The PDK used here is ASAP7 with modified .lib files: the timing, capacitance and power values were changed, while the .lef, .gds and wire RC files are unchanged. All results below are for the modified .lib, and differ from what the original PDK gives.

===== src/rtl/calc_pkg.sv =====
// ============================================================================
// calc_pkg : shared op and FSM state encodings for the calculator ALU
// Rev 1.0  : initial release
// ============================================================================
`default_nettype none

package calc_pkg;

  localparam int OP_W = 2;

  localparam logic [OP_W-1:0] OP_ADD = 2'd0;
  localparam logic [OP_W-1:0] OP_SUB = 2'd1;
  localparam logic [OP_W-1:0] OP_MUL = 2'd2;
  localparam logic [OP_W-1:0] OP_DIV = 2'd3;

  typedef enum logic [1:0] {
    ST_IDLE = 2'd0,
    ST_LOAD = 2'd1,
    ST_EXEC = 2'd2,
    ST_DONE = 2'd3
  } state_t;

endpackage

`default_nettype wire


===== src/rtl/calc_iter_core.sv =====
// ============================================================================
// calc_iter_core : shared shift datapath for shift-add MUL and restoring DIV
// Rev 1.0        : initial release
// ============================================================================
`default_nettype none

module calc_iter_core #(
  parameter int DATA_W = 16
) (
  input  logic              clk,
  input  logic              n_rst,
  input  logic              init,
  input  logic              step,
  input  logic              mode_div,
  input  logic [DATA_W-1:0] opa,
  input  logic [DATA_W-1:0] opb,
  output logic [DATA_W-1:0] acc_next,
  output logic [DATA_W-1:0] sreg_next,
  output logic              cnt_zero
);

  localparam int CNT_W = $clog2(DATA_W);

  logic [DATA_W-1:0] acc_q, acc_d;
  logic [DATA_W-1:0] sreg_q, sreg_d;
  logic [DATA_W-1:0] oper_q, oper_d;
  logic [CNT_W-1:0]  cnt_q, cnt_d;
  logic [DATA_W:0]   sum;
  logic [DATA_W:0]   shifted;
  logic [DATA_W:0]   diff;

  assign cnt_zero = (cnt_q == '0);

  always_comb begin
    // MUL: {acc,sreg} is the partial product, multiplier consumed from sreg LSB.
    // DIV: acc is the partial remainder, sreg shifts dividend out and quotient in.
    sum     = {1'b0, acc_q} + (sreg_q[0] ? {1'b0, oper_q} : '0);
    shifted = {acc_q, sreg_q[DATA_W-1]};
    diff    = shifted - {1'b0, oper_q};
    if (mode_div) begin
      if (!diff[DATA_W]) begin
        acc_next  = diff[DATA_W-1:0];
        sreg_next = {sreg_q[DATA_W-2:0], 1'b1};
      end else begin
        acc_next  = shifted[DATA_W-1:0];
        sreg_next = {sreg_q[DATA_W-2:0], 1'b0};
      end
    end else begin
      acc_next  = sum[DATA_W:1];
      sreg_next = {sum[0], sreg_q[DATA_W-1:1]};
    end

    acc_d  = acc_q;
    sreg_d = sreg_q;
    oper_d = oper_q;
    cnt_d  = cnt_q;
    if (init) begin
      acc_d  = '0;
      sreg_d = mode_div ? opa : opb;
      oper_d = mode_div ? opb : opa;
      cnt_d  = CNT_W'(DATA_W - 1);
    end else if (step) begin
      acc_d  = acc_next;
      sreg_d = sreg_next;
      if (cnt_q != '0) cnt_d = cnt_q - CNT_W'(1);
    end
  end

  always_ff @(posedge clk or negedge n_rst) begin
    if (!n_rst) begin
      acc_q  <= '0;
      sreg_q <= '0;
      oper_q <= '0;
      cnt_q  <= '0;
    end else begin
      acc_q  <= acc_d;
      sreg_q <= sreg_d;
      oper_q <= oper_d;
      cnt_q  <= cnt_d;
    end
  end

endmodule

`default_nettype wire


===== src/rtl/calc_alu_seq.sv =====
// ============================================================================
// calc_alu_seq : sequential ADD/SUB/MUL/DIV unit started by parser_done rise
// Optional macro CALC_SIGNED_EN selects two's complement operands.
// Rev 1.0      : initial release
// ============================================================================
`default_nettype none

module calc_alu_seq
  import calc_pkg::*;
#(
  parameter int DATA_W = 16,
  parameter int RES_W  = 2 * DATA_W  // derived; leave at default
) (
  input  logic              clk,
  input  logic              n_rst,
  input  logic              parser_done,
  input  logic [OP_W-1:0]   op,
  input  logic [DATA_W-1:0] src1,
  input  logic [DATA_W-1:0] src2,
  output logic [RES_W-1:0]  calc_res,
  output logic              calc_done,
  output logic              busy,
  output logic              div_zero
);

  state_t            state_q, state_d;
  logic              d1_q, d2_q;
  logic [DATA_W-1:0] a_q, a_d, b_q, b_d;
  logic [OP_W-1:0]   op_q, op_d;
  logic [RES_W-1:0]  calc_res_q, calc_res_d;
  logic              calc_done_q, calc_done_d;
  logic              busy_q, busy_d;
  logic              div_zero_q, div_zero_d;

  logic              start, init, step, div0, single;
  logic [DATA_W-1:0] mag_a, mag_b, quo, rem;
  logic [DATA_W-1:0] acc_next, sreg_next;
  logic              cnt_zero;
  logic [RES_W-1:0]  ext_a, ext_b, add_res, sub_res, mul_res;
`ifdef CALC_SIGNED_EN
  logic              neg_q, neg_r;
`endif

  calc_iter_core #(.DATA_W(DATA_W)) u_core (
    .clk       (clk),
    .n_rst     (n_rst),
    .init      (init),
    .step      (step),
    .mode_div  (op_q == OP_DIV),
    .opa       (mag_a),
    .opb       (mag_b),
    .acc_next  (acc_next),
    .sreg_next (sreg_next),
    .cnt_zero  (cnt_zero)
  );

  always_comb begin
`ifdef CALC_SIGNED_EN
    // Iterate on magnitudes; signs are reapplied when the result is registered.
    neg_q   = a_q[DATA_W-1] ^ b_q[DATA_W-1];
    neg_r   = a_q[DATA_W-1];
    mag_a   = neg_r ? -a_q : a_q;
    mag_b   = b_q[DATA_W-1] ? -b_q : b_q;
    ext_a   = RES_W'($signed(a_q));
    ext_b   = RES_W'($signed(b_q));
    mul_res = neg_q ? -{acc_next, sreg_next} : {acc_next, sreg_next};
    quo     = neg_q ? -sreg_next : sreg_next;
    rem     = neg_r ? -acc_next : acc_next;
`else
    mag_a   = a_q;
    mag_b   = b_q;
    ext_a   = RES_W'(a_q);
    ext_b   = RES_W'(b_q);
    mul_res = {acc_next, sreg_next};
    quo     = sreg_next;
    rem     = acc_next;
`endif
    add_res = ext_a + ext_b;
    sub_res = ext_a + ~ext_b + RES_W'(1);
  end

  always_comb begin
    start  = d1_q & ~d2_q;
    div0   = (op_q == OP_DIV) && (b_q == '0);
    single = (op_q == OP_ADD) || (op_q == OP_SUB) || div0;

    state_d    = state_q;
    a_d        = a_q;
    b_d        = b_q;
    op_d       = op_q;
    calc_res_d = calc_res_q;
    div_zero_d = div_zero_q;
    init       = 1'b0;
    step       = 1'b0;

    case (state_q)
      ST_IDLE: begin
        if (start) begin
          state_d = ST_LOAD;
          a_d     = src1;
          b_d     = src2;
          op_d    = op;
        end
      end
      ST_LOAD: begin
        init       = 1'b1;
        div_zero_d = 1'b0;
        state_d    = ST_EXEC;
      end
      ST_EXEC: begin
        if (single) begin
          state_d    = ST_DONE;
          div_zero_d = div0;
          if (div0)                calc_res_d = {a_q, {DATA_W{1'b1}}};
          else if (op_q == OP_ADD) calc_res_d = add_res;
          else                     calc_res_d = sub_res;
        end else begin
          step = 1'b1;
          // Last step: register the post-step value straight from the core.
          if (cnt_zero) begin
            state_d    = ST_DONE;
            calc_res_d = (op_q == OP_MUL) ? mul_res : {rem, quo};
          end
        end
      end
      ST_DONE: state_d = ST_IDLE;
      default: state_d = ST_IDLE;
    endcase

    busy_d      = (state_d != ST_IDLE);
    calc_done_d = (state_d == ST_DONE);
  end

  always_ff @(posedge clk or negedge n_rst) begin
    if (!n_rst) begin
      state_q     <= ST_IDLE;
      d1_q        <= 1'b0;
      d2_q        <= 1'b0;
      a_q         <= '0;
      b_q         <= '0;
      op_q        <= OP_ADD;
      calc_res_q  <= '0;
      calc_done_q <= 1'b0;
      busy_q      <= 1'b0;
      div_zero_q  <= 1'b0;
    end else begin
      state_q     <= state_d;
      d1_q        <= parser_done;
      d2_q        <= d1_q;
      a_q         <= a_d;
      b_q         <= b_d;
      op_q        <= op_d;
      calc_res_q  <= calc_res_d;
      calc_done_q <= calc_done_d;
      busy_q      <= busy_d;
      div_zero_q  <= div_zero_d;
    end
  end

  assign calc_res  = calc_res_q;
  assign calc_done = calc_done_q;
  assign busy      = busy_q;
  assign div_zero  = div_zero_q;

endmodule

`default_nettype wire

===== config.mk =====
export PLATFORM = asap7
export DESIGN_NAME = calc_alu_seq
export DESIGN_NICKNAME = d
export VERILOG_FILES = /design/src/rtl/calc_pkg.sv /design/src/rtl/calc_iter_core.sv /design/src/rtl/calc_alu_seq.sv
export SDC_FILE = /design/constraint.sdc
export NUM_CORES = 1
export LEC_CHECK = 0
export BUFFER_PORTS_ARGS = -buffer_cell BUFx2_ASAP7_75t_R
export CELL_PAD_IN_SITES_DETAIL_PLACEMENT = 0
export CELL_PAD_IN_SITES_GLOBAL_PLACEMENT = 2
export CORE_AREA = 2 2 18.8 25.7
export CORNER = TC
export CTS_BUF_LIST = BUFx8_ASAP7_75t_R BUFx16f_ASAP7_75t_R
export CTS_CLUSTER_SIZE = 40
export DETAILED_ROUTE_END_ITERATION = 12
export DIE_AREA = 0 0 20.8 27.7
export PLACE_DENSITY_LB_ADDON = 0.1
export SLEW_MARGIN = 40
export SYNTH_ARGS = -nofsm -noshare
export SYNTH_HDL_FRONTEND = slang
export SYNTH_SLANG_ARGS = --single-unit
export TC_NLDM_LIB_FILES = /design/modified/asap7sc7p5t_AO_RVT_TT_nldm_211120.lib /design/modified/asap7sc7p5t_INVBUF_RVT_TT_nldm_220122.lib /design/modified/asap7sc7p5t_OA_RVT_TT_nldm_211120.lib /design/modified/asap7sc7p5t_SIMPLE_RVT_TT_nldm_211120.lib /design/modified/asap7sc7p5t_SEQ_RVT_TT_nldm_220123.lib

===== constraint.sdc =====
# times in ps, capacitances in fF
create_clock -name clk -period 545 [get_ports clk]
set_clock_uncertainty 15 [all_clocks]
set_input_delay 109 -clock clk [delete_from_list [all_inputs] [get_ports clk]]
set_output_delay 109 -clock clk [all_outputs]
set_load 0.5 [all_outputs]

===== asap7_excerpts/config.mk =====
# From asap7/config.mk (excerpt)
# A value set with ?= is a default, which the design's own settings replace.
export DONT_USE_CELLS          = *x1p*_ASAP7* *xp*_ASAP7*
export DONT_USE_CELLS          += SDF* ICG*
export IO_PLACER_H             ?= M4
export IO_PLACER_V             ?= M5
export MIN_ROUTING_LAYER       ?= M2
export MIN_CLK_ROUTING_LAYER   ?= M4
export MAX_ROUTING_LAYER       ?= M7

===== asap7_excerpts/tech.lef =====
# From asap7/lef/asap7_tech_1x_201209.lef (excerpt)
LAYER M2
  TYPE ROUTING ;
  DIRECTION HORIZONTAL ;
  WIDTH 0.018 ;
  PITCH 0.045 0.036 ;
END M2
LAYER M3
  TYPE ROUTING ;
  DIRECTION VERTICAL ;
  PITCH 0.036 ;
  WIDTH 0.018 ;
END M3
LAYER M4
  TYPE ROUTING ;
  DIRECTION HORIZONTAL ;
  PITCH 0.048 ;
  WIDTH 0.024 ;
END M4
LAYER M5
  TYPE ROUTING ;
  DIRECTION VERTICAL ;
  PITCH 0.048 ;
  WIDTH 0.024 ;
END M5
LAYER M6
  TYPE ROUTING ;
  DIRECTION HORIZONTAL ;
  PITCH 0.064 ;
  WIDTH 0.032 ;
END M6
LAYER M7
  TYPE ROUTING ;
  DIRECTION VERTICAL ;
  PITCH 0.064 ;
  WIDTH 0.032 ;
  TYPE ROUTING ;
  DIRECTION VERTICAL ;
END M7
# From asap7/lef/asap7sc7p5t_28_R_1x_220121a.lef (excerpt)
SITE asap7sc7p5t
  CLASS CORE ;
  SIZE 0.054 BY 0.270 ;
END asap7sc7p5t

===== asap7_excerpts/setRC.tcl =====
# From asap7/setRC.tcl (excerpt)
# kohm/um and fF/um, for estimates until the routed wires are extracted.
set_layer_rc -layer M2 -resistance 4.62311E-02 -capacitance 1.84542E-01
set_layer_rc -layer M3 -resistance 3.63251E-02 -capacitance 1.53955E-01
set_layer_rc -layer M4 -resistance 2.03083E-02 -capacitance 1.89434E-01
set_layer_rc -layer M5 -resistance 1.93005E-02 -capacitance 1.71593E-01
set_layer_rc -layer M6 -resistance 1.18619E-02 -capacitance 1.76146E-01
set_layer_rc -layer M7 -resistance 1.25311E-02 -capacitance 1.47030E-01
set_wire_rc -signal -resistance 3.23151E-02 -capacitance 1.73323E-01
set_wire_rc -clock -resistance 5.13971E-02 -capacitance 1.44549E-01

===== asap7_excerpts/modified/cells.lib =====
/* modified .lib: these are not the original PDK's values */
/* An excerpt, not the whole library; the values are the modified ones that the flow read. It holds,
   for a selection of cell families, the type with the most instances after synthesis (run 1). It
   also covers part of the worst setup path after layout (run 1). Some of that path's arcs have
   their delay table, with only the index points near the path's slews and loads. Where several
   tables fit an arc's edges, the slowest sets its delay; tables that set no delay on this path are
   left out. The other tables are samples, cut to their first index points. All files have the units
   and conditions of the first. Other cells, attributes and tables are omitted. */
/* /design/modified/asap7sc7p5t_AO_RVT_TT_nldm_211120.lib (modified) */
library (asap7sc7p5t_AO_RVT_TT_nldm_211120) {
  delay_model : table_lookup;
  capacitive_load_unit (1,ff);
  leakage_power_unit : "1pW";
  time_unit : "1ps";
  voltage_unit : "1V";
  input_threshold_pct_fall : 50;
  input_threshold_pct_rise : 50;
  nom_voltage : 0.7;
  output_threshold_pct_fall : 50;
  output_threshold_pct_rise : 50;
  slew_lower_threshold_pct_fall : 10;
  slew_lower_threshold_pct_rise : 10;
  slew_upper_threshold_pct_fall : 90;
  slew_upper_threshold_pct_rise : 90;
  lu_table_template (delay_template_7x7_x1) {
    variable_1 : input_net_transition;
    variable_2 : total_output_net_capacitance;
  }
  power_lut_template (power_template_7x7_x1) {
    variable_1 : input_transition_time;
    variable_2 : total_output_net_capacitance;
  }
  cell (AO21x1_ASAP7_75t_R) {
    area : 0.08748;
    leakage_power () {
      value : 157.733;
    }
    pin (Y) {
      direction : output;
      function : "(A1 * A2) + (B)";
      timing () {
        related_pin : "A1";
        timing_sense : positive_unate;
        timing_type : combinational;
        cell_fall (delay_template_7x7_x1) {
          index_1 ("10, 20, 40, 80");
          index_2 ("0.72, 1.44, 2.88");
          values ( \
            "21.3802, 24.4523, 29.7738", \
            "24.6716, 27.7318, 33.0564", \
            "30.2188, 33.3832, 38.7802", \
            "37.7997, 41.0981, 46.5845" \
          );
        }
      }
      internal_power () {
        related_pin : "B";
        when : "(!A1 * !A2)";
        rise_power (power_template_7x7_x1) {
          index_1 ("5, 10, 20");
          index_2 ("0.72, 1.44");
          values ( \
            "0.0697397, 0.0725369", \
            "0.0668693, 0.0695085", \
            "0.0640568, 0.0662812" \
          );
        }
      }
    }
    pin (A1) {
      direction : input;
      capacitance : 0.606067;
    }
    pin (A2) {
      direction : input;
      capacitance : 0.621322;
    }
    pin (B) {
      direction : input;
      capacitance : 0.622103;
    }
  }
}
/* /design/modified/asap7sc7p5t_INVBUF_RVT_TT_nldm_220122.lib (modified) */
library (asap7sc7p5t_INVBUF_RVT_TT_nldm_211120) {
  lu_table_template (delay_template_7x7_x1) {
    variable_1 : input_net_transition;
    variable_2 : total_output_net_capacitance;
  }
  cell (BUFx2_ASAP7_75t_R) {
    area : 0.0729;
    leakage_power () {
      value : 301.501;
    }
    pin (Y) {
      direction : output;
      function : "A";
    }
    pin (A) {
      direction : input;
      capacitance : 0.475508;
    }
  }
  cell (BUFx3_ASAP7_75t_R) {
    area : 0.08748;
    pin (Y) {
      direction : output;
      function : "A";
      timing () {
        related_pin : "A";
        timing_sense : positive_unate;
        timing_type : combinational;
        cell_fall (delay_template_7x7_x1) {
          index_1 ("5, 10, 20, 40, 80");
          index_2 ("5.76, 11.52");
          values ( \
            "13.5752, 17.5652", \
            "14.5942, 18.5977", \
            "16.7837, 20.6857", \
            "20.6507, 24.6692", \
            "26.0359, 30.1918" \
          );
        }
      }
    }
    pin (A) {
      direction : input;
      capacitance : 0.560335;
    }
  }
  cell (INVx1_ASAP7_75t_R) {
    area : 0.04374;
    leakage_power () {
      value : 89.5279;
    }
    pin (Y) {
      direction : output;
      function : "!A";
      timing () {
        related_pin : "A";
        timing_sense : negative_unate;
        timing_type : combinational;
        cell_rise (delay_template_7x7_x1) {
          index_1 ("10, 20");
          index_2 ("1.44, 2.88, 5.76, 11.52");
          values ( \
            "7.89881, 11.7728, 19.5418, 34.9802", \
            "10.3826, 14.3919, 22.0711, 37.4284" \
          );
        }
      }
    }
    pin (A) {
      direction : input;
      capacitance : 0.781109;
    }
  }
}
/* /design/modified/asap7sc7p5t_OA_RVT_TT_nldm_211120.lib (modified) */
library (asap7sc7p5t_OA_RVT_TT_nldm_211120) {
  lu_table_template (delay_template_7x7_x1) {
    variable_1 : input_net_transition;
    variable_2 : total_output_net_capacitance;
  }
  cell (OA211x2_ASAP7_75t_R) {
    area : 0.11664;
    leakage_power () {
      value : 220.24;
    }
    pin (Y) {
      direction : output;
      function : "(A1 * B * C) + (A2 * B * C)";
      timing () {
        related_pin : "C";
        timing_sense : positive_unate;
        timing_type : combinational;
        when : "(A1 * A2 * B)";
        cell_fall (delay_template_7x7_x1) {
          index_1 ("10, 20, 40");
          index_2 ("1.44, 2.88");
          values ( \
            "37.102, 41.0173", \
            "40.4198, 44.331", \
            "47.783, 51.6884" \
          );
        }
      }
    }
    pin (A1) {
      direction : input;
      capacitance : 0.619877;
    }
    pin (A2) {
      direction : input;
      capacitance : 0.656473;
    }
    pin (B) {
      direction : input;
      capacitance : 0.500141;
    }
    pin (C) {
      direction : input;
      capacitance : 0.513657;
    }
  }
}
/* /design/modified/asap7sc7p5t_SIMPLE_RVT_TT_nldm_211120.lib (modified) */
library (asap7sc7p5t_SIMPLE_RVT_TT_nldm_211120) {
  lu_table_template (delay_template_7x7_x1) {
    variable_1 : input_net_transition;
    variable_2 : total_output_net_capacitance;
  }
  power_lut_template (power_template_7x7_x1) {
    variable_1 : input_transition_time;
    variable_2 : total_output_net_capacitance;
  }
  cell (AND2x2_ASAP7_75t_R) {
    area : 0.08748;
    leakage_power () {
      value : 194.722;
    }
    pin (Y) {
      direction : output;
      function : "(A * B)";
    }
    pin (A) {
      direction : input;
      capacitance : 0.478493;
    }
    pin (B) {
      direction : input;
      capacitance : 0.521059;
    }
  }
  cell (AND3x1_ASAP7_75t_R) {
    area : 0.08748;
    pin (Y) {
      direction : output;
      function : "(A * B * C)";
      timing () {
        related_pin : "B";
        timing_sense : positive_unate;
        timing_type : combinational;
        cell_fall (delay_template_7x7_x1) {
          index_1 ("5, 10, 20");
          index_2 ("1.44, 2.88, 5.76");
          values ( \
            "16.669, 21.4036, 30.554", \
            "18.4633, 23.2045, 32.3591", \
            "21.7653, 26.5135, 35.695" \
          );
        }
      }
    }
    pin (A) {
      direction : input;
      capacitance : 0.583857;
    }
    pin (B) {
      direction : input;
      capacitance : 0.547485;
    }
    pin (C) {
      direction : input;
      capacitance : 0.546767;
    }
  }
  cell (FAx1_ASAP7_75t_R) {
    area : 0.20412;
    pin (CON) {
      direction : output;
      function : "(!A * !B) + (!A * !CI) + (!B * !CI)";
      timing () {
        related_pin : "CI";
        timing_sense : negative_unate;
        timing_type : combinational;
        when : "(!A * B)";
        cell_rise (delay_template_7x7_x1) {
          index_1 ("5, 10");
          index_2 ("2.88, 5.76");
          values ( \
            "24.3303, 39.7142", \
            "25.3695, 40.8977" \
          );
        }
      }
    }
    pin (SN) {
      direction : output;
      function : "(A * B * !CI) + (A * !B * CI) + (!A * B * CI) + (!A * !B * !CI)";
    }
    pin (A) {
      direction : input;
      capacitance : 1.60772;
    }
    pin (B) {
      direction : input;
      capacitance : 1.7571;
    }
    pin (CI) {
      direction : input;
      capacitance : 1.31512;
    }
  }
  cell (MAJx2_ASAP7_75t_R) {
    area : 0.13122;
    leakage_power () {
      value : 302.827;
    }
    pin (Y) {
      direction : output;
      function : "(A * B) + (A * C) + (B * C)";
    }
    pin (A) {
      direction : input;
      capacitance : 0.525904;
    }
    pin (B) {
      direction : input;
      capacitance : 0.992385;
    }
    pin (C) {
      direction : input;
      capacitance : 0.843929;
    }
  }
  cell (NAND2x1_ASAP7_75t_R) {
    area : 0.08748;
    leakage_power () {
      value : 181.559;
    }
    pin (Y) {
      direction : output;
      function : "(!A) + (!B)";
      timing () {
        related_pin : "A";
        timing_sense : negative_unate;
        timing_type : combinational;
        cell_rise (delay_template_7x7_x1) {
          index_1 ("5, 10");
          index_2 ("0.72, 1.44, 2.88");
          values ( \
            "5.81118, 7.47113, 10.7088", \
            "6.7718, 8.48624, 11.7131" \
          );
        }
      }
    }
    pin (A) {
      direction : input;
      capacitance : 1.25753;
    }
    pin (B) {
      direction : input;
      capacitance : 1.25772;
    }
  }
  cell (NOR2x1_ASAP7_75t_R) {
    area : 0.08748;
    leakage_power () {
      value : 119.812;
    }
    pin (Y) {
      direction : output;
      function : "(!A * !B)";
      timing () {
        related_pin : "A";
        timing_sense : negative_unate;
        timing_type : combinational;
        cell_rise (delay_template_7x7_x1) {
          index_1 ("5, 10");
          index_2 ("0.72, 1.44, 2.88");
          values ( \
            "5.98252, 7.79102, 11.3538", \
            "6.95173, 8.77451, 12.3558" \
          );
        }
      }
    }
    pin (A) {
      direction : input;
      capacitance : 1.12152;
    }
    pin (B) {
      direction : input;
      capacitance : 1.13924;
    }
  }
  cell (OR3x1_ASAP7_75t_R) {
    area : 0.08748;
    leakage_power () {
      value : 190.658;
    }
    pin (Y) {
      direction : output;
      function : "(A) + (B) + (C)";
    }
    pin (A) {
      direction : input;
      capacitance : 0.591509;
    }
    pin (B) {
      direction : input;
      capacitance : 0.553062;
    }
    pin (C) {
      direction : input;
      capacitance : 0.553348;
    }
  }
  cell (OR5x1_ASAP7_75t_R) {
    area : 0.11664;
    pin (Y) {
      direction : output;
      function : "(A) + (B) + (C) + (D) + (E)";
      timing () {
        related_pin : "C";
        timing_sense : positive_unate;
        timing_type : combinational;
        cell_fall (delay_template_7x7_x1) {
          index_1 ("10, 20, 40");
          index_2 ("0.72, 1.44");
          values ( \
            "37.9533, 41.8428", \
            "39.6991, 43.601", \
            "43.0193, 46.9418" \
          );
        }
      }
    }
    pin (A) {
      direction : input;
      capacitance : 0.516661;
    }
    pin (B) {
      direction : input;
      capacitance : 0.469667;
    }
    pin (C) {
      direction : input;
      capacitance : 0.468006;
    }
    pin (D) {
      direction : input;
      capacitance : 0.468636;
    }
    pin (E) {
      direction : input;
      capacitance : 0.505944;
    }
  }
  cell (TIEHIx1_ASAP7_75t_R) {
    area : 0.04374;
    leakage_power () {
      value : 1.03466;
    }
    pin (H) {
      direction : output;
      function : "1";
    }
  }
  cell (XNOR2x2_ASAP7_75t_R) {
    area : 0.16038;
    leakage_power () {
      value : 482.535;
    }
    pin (Y) {
      direction : output;
      function : "(A * B) + (!A * !B)";
      timing () {
        related_pin : "A";
        timing_sense : positive_unate;
        timing_type : combinational;
        when : "B";
        cell_rise (delay_template_7x7_x1) {
          index_1 ("5, 10");
          index_2 ("1.44, 2.88");
          values ( \
            "20.5566, 24.0258", \
            "21.6404, 25.1092" \
          );
        }
      }
      internal_power () {
        related_pin : "B";
        when : "!A";
        rise_power (power_template_7x7_x1) {
          index_1 ("5, 10, 20");
          index_2 ("1.44, 2.88, 5.76");
          values ( \
            "0.489691, 0.497529, 0.505231", \
            "0.485732, 0.493245, 0.500665", \
            "0.479902, 0.487415, 0.495257" \
          );
        }
      }
    }
    pin (A) {
      direction : input;
      capacitance : 1.03101;
    }
    pin (B) {
      direction : input;
      capacitance : 0.996769;
    }
  }
}
/* /design/modified/asap7sc7p5t_SEQ_RVT_TT_nldm_220123.lib (modified) */
library (asap7sc7p5t_SEQ_RVT_TT_nldm_220123) {
  lu_table_template (delay_template_7x7) {
    variable_1 : input_net_transition;
    variable_2 : total_output_net_capacitance;
  }
  power_lut_template (passive_power_template_7x1) {
    variable_1 : input_transition_time;
  }
  cell (DFFASRHQNx1_ASAP7_75t_R) {
    area : 0.37908;
    leakage_power () {
      value : 496.315;
    }
    pin (QN) {
      direction : output;
      function : "IQN";
      timing () {
        related_pin : "CLK";
        timing_sense : non_unate;
        timing_type : rising_edge;
        cell_fall (delay_template_7x7) {
          index_1 ("5, 10");
          index_2 ("0.72, 1.44");
          values ( \
            "38.1909, 42.4371", \
            "39.4403, 43.6963" \
          );
        }
      }
    }
    pin (CLK) {
      direction : input;
      capacitance : 0.532334;
      internal_power () {
        when : "(!D * !RESETN * !SETN * !QN)";
        rise_power (passive_power_template_7x1) {
          index_1 ("5, 10, 20");
          values ( \
            "0.210941, 0.208645, 0.20479" \
          );
        }
      }
    }
    pin (D) {
      direction : input;
      capacitance : 0.645931;
    }
    pin (RESETN) {
      direction : input;
      capacitance : 0.850758;
    }
    pin (SETN) {
      direction : input;
      capacitance : 1.24137;
    }
    ff (IQN,IQNN) {
      clear : "!SETN";
      clocked_on : "CLK";
      next_state : "!D";
      preset : "!RESETN";
    }
  }
}

(results with the modified .lib)
; Cells and area after synthesis (run 1), for the excerpt's cell types
[synth_cell_usage]
columns = lib_cell, n, area_um2
row1 = AO21x1, 163, 14.259
row2 = DFFASRHQNx1, 125, 47.385
row3 = INVx1, 105, 4.593
row4 = BUFx2, 103, 7.509
row5 = AND2x2, 96, 8.398
row6 = NOR2x1, 74, 6.474
row7 = XNOR2x2, 73, 11.708
row8 = OA211x2, 57, 6.648
row9 = NAND2x1, 57, 4.986
row10 = OR3x1, 41, 3.587
row11 = MAJx2, 40, 5.249
row12 = AND3x1, 40, 3.499
row13 = BUFx3, 8, 0.700
row14 = FAx1, 5, 1.021
row15 = OR5x1, 4, 0.467
row16 = TIEHIx1, 1, 0.044
row17 = other types (33), 284, 36.377
row18 = total, 1276, 162.902

; Worst setup path after layout (run 1), arc by arc
; Loads are pin plus wire capacitance. Wire resistance can move a delay away from a plain table lookup.
[layout_launch]
kind = flip-flop to flip-flop
launch_clock_arrival_ps = 46.4
[layout_arcs]
columns = lib_cell, arc, edges, wire_delay_in_ps, input_transition_ps, load_fF, arc_delay_ps, out_arrival_ps
row1 = DFFASRHQNx1, CLK->QN, rise->fall, 0.0, 7.4, 0.62, 38.2, 84.6
row2 = BUFx3, A->Y, fall->fall, 0.0, 14.5, 7.40, 16.3, 100.9
row3 = INVx1, A->Y, fall->rise, 0.6, 13.6, 3.81, 15.1, 116.7
row4 = AOI22x1, B2->Y, rise->fall, 0.3, 25.6, 2.87, 22.3, 139.3
row5 = OA211x2, A1->Y, fall->fall, 0.4, 29.2, 1.84, 37.0, 176.7
row6 = OR5x1, C->Y, fall->fall, 0.2, 16.3, 0.67, 38.8, 215.7
row7 = AND3x1, B->Y, fall->fall, 0.1, 13.3, 3.35, 25.3, 241.1
row8 = AO21x1, A1->Y, fall->fall, 0.9, 26.4, 2.12, 32.0, 274.0
row9 = AO21x1, A1->Y, fall->fall, 0.2, 19.9, 0.92, 25.5, 299.6
row10 = MAJx2, C->Y, fall->fall, 0.1, 11.3, 1.39, 19.7, 319.3
row11 = MAJx2, C->Y, fall->fall, 0.2, 9.0, 1.36, 19.2, 338.7
row12 = FAx1, CI->CON, fall->rise, 0.1, 8.8, 3.43, 28.0, 366.7
row13 = AOI21x1, A1->Y, rise->fall, 0.3, 57.6, 4.93, 36.1, 403.1
row14 = BUFx3, A->Y, fall->fall, 0.4, 51.3, 7.63, 22.9, 426.4
row15 = AO21x1, A2->Y, fall->fall, 0.3, 14.9, 1.72, 26.0, 452.8
row16 = OA211x2, C->Y, fall->fall, 0.1, 17.9, 1.03, 38.6, 491.4
row17 = AOI221x1, C->Y, fall->rise, 0.1, 13.3, 0.71, 15.0, 506.5
[layout_path_end]
t_arrival_ps = 506.5
t_required_ps = 553.8
path_slack_ps = 47.2

(results with the modified .lib)
==> run metrics, run 1 <==
outcome finished clean; Clock transition at path regs 8 ps; first-pass iteration count of the detailed router 4; Floorplan Core Area 393.2 um^2; arrival time of the worst setup path 507 ps; clock tree from TritonCTS done; WHS Endpoint d2_q$_DFF_PN0_; routed wire length 4.466 mm; power density over the cells 16670 mW/mm^2; origin of the critical flop-to-flop path b_q[1]$_DFFE_PN0P_; setup TNS 0 ps; Setup-failing EPs final 0; average cell area after synthesis 0.1277 um^2; buffer cell driving the clock tree root BUFx8_ASAP7_75t_R; highest clock rate 2.009 GHz; kind of end point of the critical path register; minimum period implied by the final worst setup slack 497.8 ps; path category of the worst min-delay check reg2reg; share of total power in combinational logic 65.0%; largest net degree at the start of global routing 76; detailed-route DRC error count 0; number of buffers added by the clock tree synthesis step 17; sequential power share 18.5%; DRC violation total after the first TritonRoute iteration 335; residual overflow from global routing 0; Crit Path Category reg2reg; top post-synthesis cells by area DFFASRHQNx1_ASAP7_75t_R 29%, AO21x1_ASAP7_75t_R 8.8%, XNOR2x2_ASAP7_75t_R 7.2%, AND2x2_ASAP7_75t_R 5.2%, BUFx2_ASAP7_75t_R 4.6%; gr usage total 9.301%; area of the mapped netlist 162.9 um^2; Top Usage Layer GRT M3; leading cell type in the layout, fill and taps excluded AO21x1_ASAP7_75t_R; total vias in the final route 12198; port buffer count 71; placed wire-length estimate after detailed placement 3.331 mm; unrepaired setup endpoints after global routing false; routed wirelength normalized by instance count 2.807 um; summed area of non-filler cells in the final layout 179.9 um^2; Total Die Area 576.2 um^2; sequential fraction of the synthesis area 29.09%; area growth from synthesis to final layout 10.45%; filler cell count in the final layout 2212; Top Ports 72; clock network fraction of total power 16.6%; Final period util 91.33%; setup ws final 47.24 ps; M3 global-route usage 21.21%; GRT M4 Usage 1.765%; startpoint of the most critical hold path d1_q$_DFF_PN0_; Resized cells post-CTS 0; Die X 20.80 um; number of instances on the worst hold path 1; Max clock buf depth 2; Netlist cell types 49; Post-Place Cell Area 171.5 um^2; most used cells in the layout excluding fill and tap cells 163 x AO21x1_ASAP7_75t_R, 125 x DFFASRHQNx1_ASAP7_75t_R, 125 x TIEHIx1_ASAP7_75t_R; M2 capacity usage during global routing 19.80%; highest fanout seen on the critical path 9; number of antenna diodes 0; post-synthesis async set-or-reset flop share 100.0%; final std cells w/o fill 1591; net switching fraction of the power 46.09%; reg2reg setup slack 47 ps; cell-internal power 1.617 mW; clock latency on the worst-skew pair 47 ps; Yosys warnings 1; final weighted congestion of routability-driven global placement 0.5717; remaining antenna violation count 0; first-pass GRT wire length 6.661 mm; worst-case setup slack after placement 56.76 ps; cell total after placement 1555; fraction of final layout cells sized beyond drive strength 1 36.27%; Leakage Power 231.6 nW; Final Hold Viols 0; CTS H-Tree Depth 4; max-slew headroom at the worst pin 42.69%; nature of the critical path startpoint register; CTS hold repair buffers 0; endpoint of the worst-slack reg-to-reg timing path calc_res[25]$_DFFE_PN0P_; Slew Viols, Final 0; area fraction of the dominant cell type after synthesis 29.09%; most instantiated flip-flop cell in the synthesis netlist DFFASRHQNx1_ASAP7_75t_R; maximum ir drop on the vdd rail 4.078 mV; Initial Utilization 41.43%; cell type with the largest total area after synthesis DFFASRHQNx1_ASAP7_75t_R; number of global-route vias before repair 11102; worst r2r path cells 16; number of nets in the layout 1446; Crit path required time 554 ps; Final Hold Slack 22.63 ps; Seq cells post-synth 125; maxcap violations 0; share of the core filled with cells 45.76%; number of cells produced by synthesis 1276; net switching component of the power 1.383 mW; Clock Sinks 125; Setup Buffers After CTS 0; floorplan row count 87; overall die height 27.70 um; vias per inst 7.667; Tightest Pin Transition 183.4 ps; power after layout 2.999 mW
[critical path: stages, from the launching register on]
cell and delay (ps):
DFFASRHQNx1_ASAP7_75t_R 38, BUFx3_ASAP7_75t_R 16, INVx1_ASAP7_75t_R 15, AOI22x1_ASAP7_75t_R 22, OA211x2_ASAP7_75t_R 37, OR5x1_ASAP7_75t_R 39, AND3x1_ASAP7_75t_R 25, AO21x1_ASAP7_75t_R 32
AO21x1_ASAP7_75t_R 25, MAJx2_ASAP7_75t_R 20, MAJx2_ASAP7_75t_R 19, FAx1_ASAP7_75t_R 28, AOI21x1_ASAP7_75t_R 36, BUFx3_ASAP7_75t_R 23, AO21x1_ASAP7_75t_R 26, OA211x2_ASAP7_75t_R 39
AOI221x1_ASAP7_75t_R 15
[per-layer routing]
layer  vias to the layer above  routed length, um
M4                          58                232
M6                           0                  5
M3                         510               2450
M7                           -                  0
M1                        4526                  -
M5                           3                 94
M2                        7101               1683
[how the worst max path moves through the flow]
stage / startpoint / end
5_1_grt: b_q[1]$_DFFE_PN0P_ / calc_res[25]$_DFFE_PN0P_
2_1_floorplan: b_q[1]$_DFFE_PN0P_ / calc_res[24]$_DFFE_PN0P_
3_5_place_dp: b_q[1]$_DFFE_PN0P_ / calc_res[25]$_DFFE_PN0P_
6_report: b_q[1]$_DFFE_PN0P_ / calc_res[25]$_DFFE_PN0P_
3_3_place_gp: b_q[1]$_DFFE_PN0P_ / calc_res[25]$_DFFE_PN0P_
4_1_cts: b_q[1]$_DFFE_PN0P_ / calc_res[25]$_DFFE_PN0P_
[Yosys cell counts (4+ instances only)]
master and instances:
OA211x2_ASAP7_75t_R 57, OAI21x1_ASAP7_75t_R 32, DFFASRHQNx1_ASAP7_75t_R 125, AO22x1_ASAP7_75t_R 15, XOR2x2_ASAP7_75t_R 20, BUFx8_ASAP7_75t_R 4, MAJx2_ASAP7_75t_R 40, AOI22x1_ASAP7_75t_R 12
AO221x1_ASAP7_75t_R 29, AO21x1_ASAP7_75t_R 163, OR3x1_ASAP7_75t_R 41, BUFx6f_ASAP7_75t_R 7, AO32x1_ASAP7_75t_R 9, BUFx3_ASAP7_75t_R 8, AOI221x1_ASAP7_75t_R 9, AND3x1_ASAP7_75t_R 40
AND4x1_ASAP7_75t_R 12, INVx1_ASAP7_75t_R 105, XNOR2x2_ASAP7_75t_R 73, OR4x1_ASAP7_75t_R 6, AOI211x1_ASAP7_75t_R 4, OR2x2_ASAP7_75t_R 30, NOR2x1_ASAP7_75t_R 74, NAND2x1_ASAP7_75t_R 57
OR5x1_ASAP7_75t_R 4, OA22x2_ASAP7_75t_R 9, OA21x2_ASAP7_75t_R 32, BUFx2_ASAP7_75t_R 103, FAx1_ASAP7_75t_R 5, AOI21x1_ASAP7_75t_R 25, AND2x2_ASAP7_75t_R 96
[final cells by class]
| class | count | area [um^2] | area share [%] |
|---|---|---|---|
| Multi-Input combinational cell | 918 | 100.5 | 55.85 |
| Tie cell | 125 | 5.468 | 3.039 |
| Timing Repair Buffer | 110 | 9.302 | 5.170 |
| Clock inverter | 10 | 0.8748 | 0.4862 |
| Tap cell | 174 | 5.074 | 2.820 |
| Sequential cell | 125 | 47.39 | 26.33 |
| Inverter | 107 | 4.709 | 2.617 |
| Clock buffer | 22 | 6.619 | 3.679 |
[sequential cells by signal (all words and copies together) (netlist names)]
name / flops
busy: 1
calc_done: 1
u_core.cnt_q: 4
u_core.oper_q: 16
u_core.acc_q: 16
a_q: 16
div_zero: 1
u_core.sreg_q: 16
op_q: 2
state_q: 2
d2_q: 1
calc_res: 32
d1_q: 1
b_q: 16
[cells by family after synthesis]
kind of cell               share of synthesized area [%]
adders and majority gates                          3.938
buffers and inverters                              9.192
and+or+nand+nor                                    20.41
AOI/OAI and AO/OA                                  28.09
other                                            0.02685
xor gates and xnor gates                           9.263
DFF                                                29.09
[power groups by stage]
stage                     Sequential (mW)  Clock, mW  Combinational (mW)
final                               0.555      0.497                1.95
after global routing                0.566      0.510                2.04
after CTS                           0.554      0.501                1.95
after detailed placement            0.556          0                1.94
after global placement              0.555          0                1.94
after floorplan                     0.419          0                1.86
No activity file was read; power rests on OpenSTA's default activity.
==> run 2: changes to the inputs <==
==> constraint.sdc (replaced) <==
# times in ps, capacitances in fF
create_clock -name clk -period 540 [get_ports clk]
set_clock_uncertainty 15 [all_clocks]
set_input_delay 108 -clock clk [delete_from_list [all_inputs] [get_ports clk]]
set_output_delay 108 -clock clk [all_outputs]
set_load 0.5 [all_outputs]
(results with the modified .lib)
==> run metrics, run 2 (synthesized netlist as in run 1, its figures left out) <==
outcome finished clean; Clock Sinks 125 (unchanged); setup TNS 0 ps (unchanged); routed wire length 4.449 mm (-0.38%); largest net degree at the start of global routing 63 (-17%); Total Die Area 576.2 um^2 (unchanged); number of buffers added by the clock tree synthesis step 17 (unchanged); Tightest Pin Transition 150.9 ps (-32.53 ps); Resized cells post-CTS 0 (unchanged); Setup-failing EPs final 0 (unchanged); kind of end point of the critical path register; max-slew headroom at the worst pin 52.86% (+10 points); routed wirelength normalized by instance count 2.798 um (-0.32%); gr usage total 9.297% (about the same); Final Hold Viols 0 (unchanged); M3 Wirelength 2.470 mm (+0.82%); number of flip-flops under the largest register name 32 (unchanged); most used cells in the layout excluding fill and tap cells 163 x AO21x1_ASAP7_75t_R, 125 x DFFASRHQNx1_ASAP7_75t_R, 125 x TIEHIx1_ASAP7_75t_R; power after layout 3.061 mW (+2.0%); maxcap violations 0 (unchanged); port buffer count 71 (unchanged); first-pass GRT wire length 6.678 mm (+0.26%); Floorplan Core Area 393.2 um^2 (unchanged); placed wire-length estimate after detailed placement 3.332 mm (about the same); Slew Viols, Final 0 (unchanged); summed area of non-filler cells in the final layout 179.8 um^2 (about the same); Crit path required time 549 ps (-5 ps); CTS hold repair buffers 0 (unchanged); Post-Place Cell Area 171.8 um^2 (+0.19%); cell total after placement 1558 (+0.19%); buffer cell driving the clock tree root BUFx8_ASAP7_75t_R; highest fanout seen on the critical path 12 (+3); Setup Buffers After CTS 0 (unchanged); Crit Path Category reg2reg; path category of the worst min-delay check reg2reg; DRC violation total after the first TritonRoute iteration 354 (+5.7%); worst stage delay on the critical path 57 ps (+18 ps); Die X 20.80 um (unchanged); number of nets in the layout 1445 (-0.069%); setup ws final 50.77 ps (+3.532 ps); highest clock rate 2.044 GHz (+1.7%); nature of the critical path startpoint register; Top Ports 72 (unchanged); library cell contributing the largest single delay on the critical path DFFASRHQNx1_ASAP7_75t_R; maximum ir drop on the vdd rail 4.763 mV (+17%); crit path cell chain BUFx3 -> AOI22x1 -> OA211x2 -> OR5x1 -> AND3x1 -> AO21x1 -> AO21x1 -> MAJx2 -> MAJx2 -> FAx1 -> AOI21x1 -> BUFx3 -> AO21x1 -> OA211x2 -> AOI221x1; Final period util 90.60% (-0.73 points); fraction of final layout cells sized beyond drive strength 1 36.09% (-0.19 points); crit-path most repeated cell AO21x1_ASAP7_75t_R; vias per inst 7.702 (+0.46%); clock tree from TritonCTS done; unrepaired setup endpoints after global routing false; Clock transition at path regs 8 ps (about the same); amount of wire on M4 after detailed routing 235 um (+1.3%); detailed-route DRC error count 0 (unchanged); Initial Utilization 41.43% (unchanged); arrival time of the worst setup path 498 ps (-9 ps); area growth from synthesis to final layout 10.35% (about the same); overall die height 27.70 um (unchanged); number of instances on the worst hold path 1 (unchanged); first-pass iteration count of the detailed router 4 (unchanged); floorplan row count 87 (unchanged); worst-case setup slack after placement 59.26 ps (+2.502 ps); minimum period implied by the final worst setup slack 489.2 ps (-8.532 ps); final weighted congestion of routability-driven global placement 0.5731 (+0.24%); Final Hold Slack 21.44 ps (-1.189 ps); total vias in the final route 12246 (+0.39%); detailed-routing wirelength on M2 1.678 mm (-0.30%); final std cells w/o fill 1590 (-0.063%); power density over the cells 17030 mW/mm^2 (+2.1%); residual overflow from global routing 0 (unchanged); clock latency on the worst-skew pair 46 ps (about the same); leading cell type in the layout, fill and taps excluded AO21x1_ASAP7_75t_R; Leakage Power 231.3 nW (-0.13%); Max clock buf depth 2 (unchanged); worst r2r path cells 15 (-1); CTS H-Tree Depth 4 (unchanged); share of the core filled with cells 45.71% (about the same); remaining antenna violation count 0 (unchanged); number of global-route vias before repair 11111 (+0.081%); number of antenna diodes 0 (unchanged)
## run 2: changes by cell type in the layout (fill, tap and decap cells not counted), sizes merged
cell | previous run | this run
INV | 117 | 116
## run 2: path summary, 6_finish.rpt
check	startpoint	endpoint	slack [ps]
max	a_q[4]$_DFFE_PN0P_	calc_res[25]$_DFFE_PN0P_	51
min	d1_q$_DFF_PN0_	d2_q$_DFF_PN0_	21
max reg2reg	a_q[4]$_DFFE_PN0P_	calc_res[25]$_DFFE_PN0P_	51
min reg2reg	d1_q$_DFF_PN0_	d2_q$_DFF_PN0_	21
max in group asynchronous	n_rst	u_core.acc_q[4]$_DFFE_PN0P_	339
min in group asynchronous	n_rst	u_core.cnt_q[3]$_DFFE_PN0P_	60
## run 2: critical path: cells and delay by family, from the launching register on
family / cells / cell delay (ps)
AND/OR/NAND/NOR: 2 / 64
adder cells (fa/ha/maj): 3 / 66
AO/OA/AOI/OAI: 8 / 219
flip-flops: 1 / 57
buffers and inverters: 2 / 42
## run 2: final cells by class
cell class / instances / area, um^2
Clock buffer: 23 / 7.232
Clock inverter: 9 / 0.6998
Fill cell: 2198 / 213.5
Inverter: 107 / 4.709
Multi-Input combinational cell: 918 / 100.5
Sequential cell: 125 / 47.39
Tap cell: 174 / 5.074
Tie cell: 125 / 5.468
Timing Repair Buffer: 109 / 8.690
## run 2: per-layer routing
layer	up-vias	part of all wire [%]	GRT usage, %
M1	4523	-	-
M2	7164	38	19.59
M3	502	56	21.46
M4	57	5.3	1.920
M5	0	1.5	1.476
M6	0	0	0
M7	-	0	0
## run 2: where the power goes
part	switching, mW	total (mW)	internal (mW)	leakage [nW]
Sequential	0.205	0.557	0.351	36.6
Combinational	1.04	1.97	0.935	168
Clock	0.153	0.531	0.378	26.7
Total	1.40	3.06	1.66	231
